**src/rtl/div_radix4_srt.sv**
```systemverilog
// Iterative radix-4 SRT divider: dout = floor(din_x * 2^WF / din_d) for unsigned 1.WF operands.
// Two quotient bits per enabled clock; digit selection thresholds come from four loadable tables.
module div_radix4_srt #(
  parameter int WL           = 24,
  parameter int WF           = 23,
  parameter int RADIX        = 4,
  parameter int N            = 12,
  parameter int LUT_size     = 8,
  parameter int LUT_bits     = 7,
  parameter int LUT_addWidth = 4
) (
  input  logic          CLK,
  input  logic          nRST,
  input  logic          CE,
  input  logic [WL-1:0] din_x,
  input  logic [WL-1:0] din_d,
  output logic [WL-1:0] dout
);

  // Remainder: sign + 2 integer bits + (WF+1) fraction bits, so x/2 is exact.
  localparam int RW    = WF + 4;
  localparam int SH    = $clog2(RADIX);
  localparam int IDX_W = $clog2(LUT_size);
  localparam int CNT_W = (LUT_addWidth > $clog2(N)) ? LUT_addWidth : $clog2(N);

  reg signed [LUT_bits-1:0] LUT_m2  [0:LUT_size-1] = '{7'sd12, 7'sd14, 7'sd15, 7'sd16,
                                                       7'sd18, 7'sd20, 7'sd20, 7'sd24};
  reg signed [LUT_bits-1:0] LUT_m1  [0:LUT_size-1] = '{7'sd4, 7'sd4, 7'sd4, 7'sd4,
                                                       7'sd6, 7'sd6, 7'sd8, 7'sd8};
  reg signed [LUT_bits-1:0] LUT_m0  [0:LUT_size-1] = '{-7'sd4, -7'sd6, -7'sd6, -7'sd6,
                                                       -7'sd6, -7'sd8, -7'sd8, -7'sd8};
  reg signed [LUT_bits-1:0] LUT_mm1 [0:LUT_size-1] = '{-7'sd13, -7'sd15, -7'sd16, -7'sd18,
                                                       -7'sd20, -7'sd20, -7'sd22, -7'sd24};

  logic [CNT_W-1:0]           cnt_r;
  logic [RW-1:0]              w_r;
  logic [WL-1:0]              d_r;
  logic [WL-1:0]              q_r;
  logic [WL-1:0]              qm_r;

  logic                       first_s;
  logic [WL-1:0]              d_s;
  logic [RW-1:0]              dd_s;
  logic [RW-1:0]              w_s;
  logic [RW-1:0]              w4_s;
  logic signed [LUT_bits-1:0] y_s;
  logic [IDX_W-1:0]           idx_s;
  logic [2:0]                 digit_s;
  logic [RW-1:0]              w_nxt_s;
  logic [WL-1:0]              qb_s;
  logic [WL-1:0]              qmb_s;
  logic [WL-1:0]              q_nxt_s;
  logic [WL-1:0]              qm_nxt_s;

  // One SRT iteration: digit selection, remainder update and on-the-fly quotient conversion.
  always_comb begin
    first_s = (cnt_r == '0);
    d_s     = first_s ? din_d : d_r;
    dd_s    = {{(RW-WL-1){1'b0}}, d_s, 1'b0};
    w_s     = first_s ? {{(RW-WL){1'b0}}, din_x} : w_r;
    qb_s    = first_s ? '0 : q_r;
    qmb_s   = first_s ? '0 : qm_r;
    w4_s    = w_s << SH;
    y_s     = w4_s[RW-1 -: LUT_bits];
    idx_s   = d_s[WF-2 -: IDX_W];

    if (y_s >= LUT_m2[idx_s]) begin
      digit_s = 3'b010;
    end else if (y_s >= LUT_m1[idx_s]) begin
      digit_s = 3'b001;
    end else if (y_s >= LUT_m0[idx_s]) begin
      digit_s = 3'b000;
    end else if (y_s >= LUT_mm1[idx_s]) begin
      digit_s = 3'b111;
    end else begin
      digit_s = 3'b110;
    end

    case (digit_s)
      3'b010: begin
        w_nxt_s  = w4_s - (dd_s << 1);
        q_nxt_s  = (qb_s << SH) + WL'(2);
        qm_nxt_s = (qb_s << SH) + WL'(1);
      end
      3'b001: begin
        w_nxt_s  = w4_s - dd_s;
        q_nxt_s  = (qb_s << SH) + WL'(1);
        qm_nxt_s = qb_s << SH;
      end
      3'b111: begin
        w_nxt_s  = w4_s + dd_s;
        q_nxt_s  = (qmb_s << SH) + WL'(3);
        qm_nxt_s = (qmb_s << SH) + WL'(2);
      end
      3'b110: begin
        w_nxt_s  = w4_s + (dd_s << 1);
        q_nxt_s  = (qmb_s << SH) + WL'(2);
        qm_nxt_s = (qmb_s << SH) + WL'(1);
      end
      default: begin
        w_nxt_s  = w4_s;
        q_nxt_s  = qb_s << SH;
        qm_nxt_s = (qmb_s << SH) + WL'(3);
      end
    endcase
  end

  // Frame sequencing and state; a negative final remainder selects QM.
  always_ff @(posedge CLK) begin
    if (!nRST) begin
      cnt_r <= '0;
      w_r   <= '0;
      d_r   <= '0;
      q_r   <= '0;
      qm_r  <= '0;
      dout  <= '0;
    end else if (CE) begin
      w_r  <= w_nxt_s;
      q_r  <= q_nxt_s;
      qm_r <= qm_nxt_s;
      if (first_s) begin
        d_r <= din_d;
      end
      if (cnt_r == CNT_W'(N-1)) begin
        cnt_r <= '0;
        dout  <= w_nxt_s[RW-1] ? qm_nxt_s : q_nxt_s;
      end else begin
        cnt_r <= cnt_r + CNT_W'(1);
      end
    end
  end

endmodule

```
**config.mk**
```make
export PLATFORM = asap7
export DESIGN_NAME = div_radix4_srt
export DESIGN_NICKNAME = d
export VERILOG_FILES = /design/src/rtl/div_radix4_srt.sv
export SDC_FILE = /design/constraint.sdc
export NUM_CORES = 1
export LEC_CHECK = 0
export BUFFER_PORTS_ARGS = -buffer_cell BUFx2_ASAP7_75t_R
export CAP_MARGIN = 30
export CORE_MARGIN = 3
export CORE_UTILIZATION = 43
export CORNER = BC
export DETAILED_ROUTE_END_ITERATION = 7
export PLACE_DENSITY = 0.58
export SYNTH_ARGS = -nofsm -noshare
export SYNTH_HDL_FRONTEND = slang
export SYNTH_SLANG_ARGS = --single-unit
```
**constraint.sdc**
```tcl
# times in ps, capacitances in fF
create_clock -name CLK -period 1280 [get_ports CLK]
set_input_delay 64 -clock CLK [delete_from_list [all_inputs] [get_ports CLK]]
set_output_delay 64 -clock CLK [all_outputs]
set_load 2 [all_outputs]
```
==> impl_metrics.yaml, run 1 <==
timing:
  final.min_clock_period_ps: 706
  finalSetupViolCount: 0
  finalSetupTns_ps: 0
  fin_skew_ps: 10.9
  drv_slew: 0
  timing.final.crit_share_pct: 55.2
  worstMarginPinSlew_ps: 251
  max_freq_mhz: 1420
  finalHoldViolCount: 0
  relSlewSlack_pct: 21.6
  grt_setup_unrepaired: "false"
power:
  ir_worst_vdd_mv: 1.56
  p_leak_uw: 0.115
  power_density_nw_per_um2: 4460
setup_path:
  cp_max_fo: 53
  path_buf_inv: 1
  critPathMaxStageDelay_ps: 127
  crit_cells: 10
  cp_top_family: "simple AND/OR/NAND/NOR gates"
  rr_endpoint: "dout[9]"
  r2r-start: "cnt_r[2]"
  critPathRequiredTime_ps: 1339
  critPathArrivalTime_ps: 765
  reg2regPathDepth: 10
  critPathLaunchType: "register"
  r2r_slack_ps: 574
  crit_slowest_cell: "NAND2x1"
  critical_path_class: "reg2reg"
  end_kind: "register"
  path_cells: "AND4x2 -> NOR2x1 -> INVx1 -> AO211x2 -> NAND2x1 -> NOR2x1 -> NAND2x1 -> AND3x2 -> AND3x1 -> OR3x2"
drt:
  avgRoutedWirePerCell_um: 2.80
  drt_iter0_markers: 279
  vias_per_cell: 8.51
  wl_m3_mm: 1.97
  drtAntennaViolNets: 0
  routed_wl_mm: 4.28
  num_vias: 13010
  dr_wl_m4_um: 424
  m2Wirelength_mm: 1.81
  drc: 0
  first_pass_iters: 4
cts:
  htree_num_levels: 4
  cts_resized: 0
  cts_buffers: 17
  cts.hold.buffers_added: 0
  cts_setup_buffers: 0
  clockBufferDepth: 2
  cts_tree: "built"
  clk_latency_ps: 70
  cts.sinks: 120
  clock-root-buffer: "BUFx4"
  cts.clk_slew.worst_paths_ps: 12
hold_path:
  whs_path_depth: 4
  min_delay_worst_endpoint: "d_r[0]"
  hold_path.class: "in2reg"
  hp-start: "din_d[0]"
yosys:
  synth_top_area_cell: "DFFHQNx1"
  synth-seq-area-share_pct: 21.3
  synthSimpleGateAreaFrac_pct: 30.6
  synthAdderAreaFrac_pct: 2.68
  synthCells: 1372
  syn_area_um2: 165
  synth_cell_types: 47
  avgSynthCellArea_um2: 0.120
  synth_comb_area_leader: "simple AND/OR/NAND/NOR gates"
  synth_top_cell_area_share_pct: 21.3
  synth_area_leaders: "DFFHQNx1 21%, NAND2x1 7.9%, OA211x2 7.7%"
  ys_async_sr_fraction_pct: 0
  yosysWarnings: 1
  ys_seq_elements: 120
  syn_nets: 1426
  synth_compound_area_share_pct: 30.0
  ys.flop_type: "DFFHQNx1"
  synth_xor_area_share_pct: 8.21
grt:
  grt-ovfl-total: 0
  grt_start_max_net_pins: 84
  grt_use_total_pct: 7.67
  grt_pass1_vias: 11206
  grt_pass1_wl_mm: 6.42
place:
  hpwl_mm: 3.04
  place_inst: 1497
  place_congestion: 0.577
  port_buffers: 74
floorplanning:
  dieArea_um2: 654
  start_util_pct: 44.0
  coreArea_um2: 374
  placementRows: 71
  die_h_um: 25.6
  io_pins: 75
  fp.dieW_um: 25.6
cells_and_area:
  instances_no_fill: 1529
  area_growth_pct: 5.51
  layout-drive-gt1-share_pct: 39.0
  nets: 1428
  final_common_cell: "NAND2x1"
  num_antenna_cells: 0
  layout_common_cells: "148 x NAND2x1, 120 x DFFHQNx1, 109 x OA211x2, 104 x AND3x1, 94 x INVx1"
run:
  maxCapViolations: 0
outcome:
  status: "complete, no violations"
[per-layer routing]
metal / vias up / track usage (%) / share of wire, %
M4: 75 / 2.55 / 9.9
M3: 721 / 14.4 / 46
M2: 7252 / 19.0 / 42
M1: 4956 / - / -
M5: 4 / 1.22 / 1.6
M7: - / 0.0603 / 0.070
M6: 2 / 0 / 0.023
[worst register-to-register path: stages, from the launching register on]
cell	delay (ps)
DFFHQNx1	47
AND4x2	55
NOR2x1	72
INVx1	37
AO211x2	88
NAND2x1	137
NOR2x1	100
NAND2x1	58
AND3x2	59
AND3x1	30
OR3x2	13
[how the worst max path moves through the flow]
stage	startpoint	endpoint
after CTS	cnt_r[1]	dout[21]
after global placement	cnt_r[1]	dout[21]
after global routing	cnt_r[2]	dout[7]
after detailed placement	cnt_r[1]	dout[6]
after floorplan	cnt_r[1]	dout[14]
final	cnt_r[2]	dout[9]
[flip-flops by register name, summed over array words and instances, names as in the netlist]
name   count
qm_r      22
dout      24
q_r       22
cnt_r      4
d_r       24
w_r       24
[per-stage QoR]
step | area, µm² | total power [µW] | setup WS, ps | hold slack, ps | utilization [%]
finish | 174 | 774 | 574 | 38.9 | 46.5
global route | 174 | 796 | 547 | 38.8 | 46.5
CTS | 174 | 772 | 579 | 38.8 | 46.5
detailed placement | 167 | 599 | 575 | 42.0 | 44.8
global placement | 167 | 599 | 576 | 42.1 | 44.6
floorplan | 165 | 567 | 709 | 39.3 | -
[Yosys cell counts (6+ instances only)]
library cell  number
NAND2x1          148
AOI21x1           15
OAI22x1           40
AO211x2            7
AOI211x1          11
NOR2x1            48
AND2x2            73
AO32x1             9
XNOR2x2           64
AO21x1            74
OA31x2             8
OR3x1             41
INVx1             95
XOR2x2            17
BUFx3              8
AOI22x1            7
AO221x1           29
AND4x1            25
AOI221x1           6
BUFx2             82
OA211x2          109
OA21x2            45
DFFHQNx1         120
OR3x2             18
OR2x2             42
MAJx2             29
OAI21x1           20
OR4x1             21
AND3x1           104
NAND3x1            9
[area by class of cell]
type | count | area (µm²)
clock buffers | 20 | 4.16
clock inverters | 12 | 2.08
flip-flops and latches | 120 | 35.0
well taps | 142 | 4.14
multi-input cells | 1060 | 118
fillers | 1965 | 200
repair buffers | 80 | 6.44
inverters | 95 | 4.18
[cells by family (layout without fill, tap and decap cells)]
logic type / after synthesis / after routing
AO/OA/AOI/OAI: 397 / 397
buffers and inverters: 192 / 207
XOR/XNOR: 84 / 84
adder cells (fa/ha/maj): 32 / 32
AND/OR/NAND/NOR: 547 / 547
flip-flops: 120 / 120
[power breakdown]
group	switching, µW	total [µW]	internal [µW]
Clock	74.8	174	99.4
Sequential	13.5	174	161
Combinational	221	425	204
Note: power is estimated with default switching activity, not from simulation.
==> run 2, diff against run 1 <==
Clock period 1280 ps to 655 ps, I/O delays scaled along.
==> run 2 against run 1 <==
Effect of this change:
- global-route usage is 0.10 points lower
- flip-flop and latch count stayed put
- power is 96% higher
- hold slack worse by 28 ps
==> impl_metrics.yaml, run 2 (same netlist as run 1, synthesis figures left out) <==
cts:
  clockBufferDepth: 2
  cts.hold.buffers_added: 0
  cts_tree: "built"
  cts_setup_buffers: 0
  clock-root-buffer: "BUFx4"
  cts.clk_slew.worst_paths_ps: 13
  clk_latency_ps: 67
  htree_num_levels: 4
  cts.sinks: 120
  cts_resized: 0
  cts_buffers: 17
drt:
  first_pass_iters: 4
  vias_per_cell: 8.59
  num_vias: 13200
  drc: 0
  avgRoutedWirePerCell_um: 2.75
  drtAntennaViolNets: 0
  drt_iter0_markers: 370
  routed_wl_mm: 4.23
floorplanning:
  io_pins: 75
  die_h_um: 25.6
  fp.dieW_um: 25.6
  coreArea_um2: 374
  dieArea_um2: 654
  placementRows: 71
  start_util_pct: 44.0
place:
  hpwl_mm: 3.05
  pre_cts_slack_ps: 74.1
  port_buffers: 74
  place_congestion: 0.589
cells_and_area:
  num_antenna_cells: 0
  largestRegisters: "d_r: 24 flops, dout: 24 flops, w_r: 24 flops"
  layout_common_cells: "148 x NAND2x1, 120 x DFFHQNx1, 109 x OA211x2, 104 x AND3x1, 94 x INVx1"
  layout-drive-gt1-share_pct: 39.4
  nets: 1436
  area_growth_pct: 5.71
  final_common_cell: "NAND2x1"
timing:
  relSlewSlack_pct: 1.28
  finalSetupViolCount: 0
  drv_slew: 0
  worstMarginPinSlew_ps: 316
  grt_setup_unrepaired: "false"
  final.min_clock_period_ps: 584
  timing.final.crit_share_pct: 89.1
  worst_slack_ps: 71.2
  finalHoldViolCount: 0
  finalSetupTns_ps: 0
  fin_skew_ps: 6.67
  max_freq_mhz: 1710
power:
  clkPwrFrac_pct: 22.5
  p_sw_share_pct: 40.0
  internal_power_uw: 909
  p_seq_share_pct: 22.5
  p_leak_uw: 0.115
  comb_power_share_pct: 55.0
  ir_worst_vdd_mv: 2.50
  p_switching_uw: 605
  power_density_nw_per_um2: 8700
hold_path:
  whs_path_depth: 4
  hold_path.class: "in2reg"
setup_path:
  cp_max_fo: 29
  reg2regPathDepth: 17
  end_kind: "register"
  critPathLaunchType: "register"
  critPathArrivalTime_ps: 640
  critPathRequiredTime_ps: 712
  critical_path_class: "reg2reg"
outcome:
  status: "complete, no violations"
grt:
  grt_use_total_pct: 7.57
  grt-ovfl-total: 0
  grt_start_max_net_pins: 127
  grt_pass1_vias: 11260
  grt_use_m2_pct: 18.3
  grt_pass1_wl_mm: 6.32
  use_m4_pct: 2.70
  gr-max-usage-layer: "M2"
  grt_util_m3_pct: 14.4
run:
  maxCapViolations: 0
==> run 2: changes by cell type in the layout (fill, tap and decap cells not counted) <==
cell          change
BUFx3             +8
INVx6             +2
BUFx16f           -1
BUFx6f            +1
CKINVDCx5p33      -1
INVx5             -1
==> run 2: stage by stage <==
step / instances / power (µW) / area (µm²) / hold slack, ps / utilization [%]
floorplan: 1372 / 1110 / 165 / 39.3 / -
global placement: 1504 / 1170 / 168 / 42.7 / 44.9
detailed placement: 1505 / 1170 / 168 / 42.8 / 44.9
CTS: 1537 / 1510 / 174 / 8.06 / 46.6
global route: 1537 / 1560 / 174 / 6.68 / 46.6
finish: 1537 / 1510 / 174 / 10.6 / 46.6
==> run 2: area by class of cell <==
class                      instances  area, µm²
inverter                          95       4.18
fill                            1990        200
clock buffer                      20       4.16
tap                              142       4.14
multi-input combinational       1060        118
sequential                       120       35.0
timing repair buffer              88       6.97
clock inverter                    12       1.90
==> run 2: critical path: stages (launching register included) <==
cell and delay [ps]:
DFFHQNx1 51, AND4x2 58, BUFx6f 28, BUFx3 35, AND3x1 23, OA211x2 30
AND3x1 29, AND5x1 40, AOI211x1 18, AO221x1 31, XNOR2x2 29, AND4x1 27
AND5x1 32, AO21x1 16, AO211x2 23, AND3x2 51, AND3x1 28, OR3x2 12
==> run 2: metal layers <==
| layer | wire length [µm] | vias to the layer above |
|---|---|---|
| M7 | 0 | - |
| M6 | 0 | 0 |
| M5 | 77 | 4 |
| M4 | 484 | 65 |
| M3 | 1940 | 806 |
| M2 | 1720 | 7353 |
| M1 | - | 4972 |
==> run 2: power by group through the flow <==
stage / clock [µW] / combinational (µW) / sequential (µW)
2_1_floorplan: 0 / 762 / 345
3_3_place_gp: 0 / 824 / 349
3_5_place_dp: 0 / 823 / 349
4_1_cts: 345 / 826 / 341
5_1_grt: 356 / 861 / 342
6_report: 341 / 832 / 340
==> run 2: final timing paths <==
| path | from | to | slack (ps) |
|---|---|---|---|
| setup reg to reg | cnt_r[1] | dout[21] | 71 |
| setup / recovery | cnt_r[1] | dout[21] | 71 |
| hold / removal | din_d[13] | d_r[13] | 11 |
| hold reg to reg | w_r[18] | w_r[18] | 43 |
==> run 3, diff against run 2 <==
Settings changed: CORE_UTILIZATION 43 to 30, MAX_ROUTING_LAYER set to M5, PLACE_DENSITY 0.58 to 0.43.
==> run 3 against run 2 <==
Effect of this change:
- register-to-register slack got worse by 8 ps
- via count fell by 0.33%
- largest power group unchanged
- first-iteration DRC count is 21% lower
- maximum frequency fell by 1.3%
- sequential share of layout area decreased by 0.35 points
- global-route usage up 0.87 points
- setup slack got worse by 7.7 ps
- clock skew grew 4.3 ps
==> impl_metrics.yaml, run 3 (same netlist as run 1, synthesis figures left out) <==
drt:
  drtAntennaViolNets: 0
  drc: 0
  num_vias: 13156
  first_pass_iters: 4
  highest_layer: "M5"
  wl_m3_mm: 2.26
  dr_wl_m4_um: 303
  drt_iter0_markers: 293
  avgRoutedWirePerCell_um: 3.06
  m2Wirelength_mm: 2.14
  vias_per_cell: 8.40
  routed_wl_mm: 4.80
setup_path:
  critical_path_class: "reg2reg"
  cp_max_fo: 36
  end_kind: "register"
  critPathArrivalTime_ps: 642
  critPathRequiredTime_ps: 705
  critPathLaunchType: "register"
cts:
  cts.hold.buffers_added: 0
  cts.sinks: 120
  cts.clk_slew.worst_paths_ps: 11
  clockBufferDepth: 2
  cts_buffers: 17
  cts_resized: 0
  clock-root-buffer: "BUFx8"
  cts_tree: "built"
  htree_num_levels: 4
  clk_latency_ps: 67
  cts_setup_buffers: 0
hold_path:
  hold_path.class: "in2reg"
grt:
  grt_pass1_vias: 11495
  grt-ovfl-total: 0
  grt_use_total_pct: 8.44
  grt_pass1_wl_mm: 6.97
  grt_start_max_net_pins: 124
timing:
  worst_slack_ps: 63.4
  grt_setup_unrepaired: "false"
  finalSetupTns_ps: 0
  finalHoldViolCount: 0
  relSlewSlack_pct: 25.8
  timing.final.crit_share_pct: 90.3
  max_freq_mhz: 1690
  final.min_clock_period_ps: 592
  worstMarginPinSlew_ps: 238
  fin_skew_ps: 10.9
  drv_slew: 0
  finalSetupViolCount: 0
place:
  placed_area_um2: 169
  port_buffers: 74
  hpwl_mm: 3.45
  place_inst: 1534
  place_congestion: 0.650
  pre_cts_slack_ps: 72.9
power:
  clkPwrFrac_pct: 28.0
  power_density_nw_per_um2: 9290
  comb_power_share_pct: 51.3
  p_switching_uw: 646
  p_seq_share_pct: 20.7
  p_sw_share_pct: 39.3
  p_total_uw: 1650
  internal_power_uw: 998
  ir_worst_vdd_mv: 2.10
  p_leak_uw: 0.117
run:
  maxCapViolations: 0
floorplanning:
  io_pins: 75
  coreArea_um2: 537
  die_h_um: 29.4
  placementRows: 85
  dieArea_um2: 866
  fp.dieW_um: 29.4
  start_util_pct: 30.7
outcome:
  status: "complete, no violations"
cells_and_area:
  layout_common_cells: "148 x NAND2x1, 120 x DFFHQNx1, 109 x OA211x2, 104 x AND3x1, 94 x INVx1"
  final_common_cell: "NAND2x1"
  instances_no_fill: 1566
  num_antenna_cells: 0
  area_growth_pct: 7.60
  fillers: 2589
  nets: 1437
  layout-drive-gt1-share_pct: 39.4
  design_area_um2: 177
  largestRegisters: "d_r: 24 flops, dout: 24 flops, w_r: 24 flops"
-- run 3: cell count changes in the layout (fill, tap and decap cells not counted), sizes merged --
cell,previous run,this run
CKINVDC,3,4
-- run 3: power by group through the flow --
| stage | sequential (µW) | combinational (µW) | clock [µW] |
|---|---|---|---|
| after global routing | 343 | 877 | 477 |
| after CTS | 341 | 842 | 466 |
| after floorplan | 345 | 762 | 0 |
| after detailed placement | 349 | 839 | 0 |
| final | 341 | 844 | 460 |
| after global placement | 349 | 842 | 0 |
-- run 3: critical path, stage by stage, from the launching register on --
cell	delay (ps)
DFFHQNx1	50
AND4x2	60
BUFx6f	27
OR2x2	31
AND4x1	32
AND5x1	36
AND4x2	34
XNOR2x1	17
OA222x2	31
XOR2x1	26
AND4x1	31
AND5x1	31
AO21x1	15
AO211x2	23
AND3x2	52
AND3x1	28
OR3x2	12
-- run 3: worst paths after layout --
check,start,to,slack (ps),depth (start not counted)
setup reg to reg,cnt_r[1],dout[21],63,16
hold / removal,CE,qm_r[0],10,2
hold reg to reg,q_r[20],dout[22],42,2
setup / recovery,cnt_r[1],dout[21],63,16
-- run 3: area by class of cell --
type	count	area [µm²]	area share [%]
Clock buffer	19	5.98	3.38
Multi-Input combinational cell	1060	118	66.4
Clock inverter	13	2.33	1.32
Sequential cell	120	35.0	19.8
Tap cell	170	4.96	2.80
Timing Repair Buffer	89	7.00	3.95
Inverter	95	4.18	2.36
-- run 3: per-layer routing --
metal,vias up,track usage [%]
M6,0,-
M4,72,1.88
M1,4976,-
M7,-,-
M5,0,1.29
M2,7567,15.7
M3,541,12.6
-- run 3: metrics by stage --
stage	hold WS [ps]	util (%)
detailed placement	42.0	31.5
global route	8.74	33.0
finish	9.96	33.0
CTS	6.99	33.0
global placement	42.0	31.5
floorplan	39.3	-
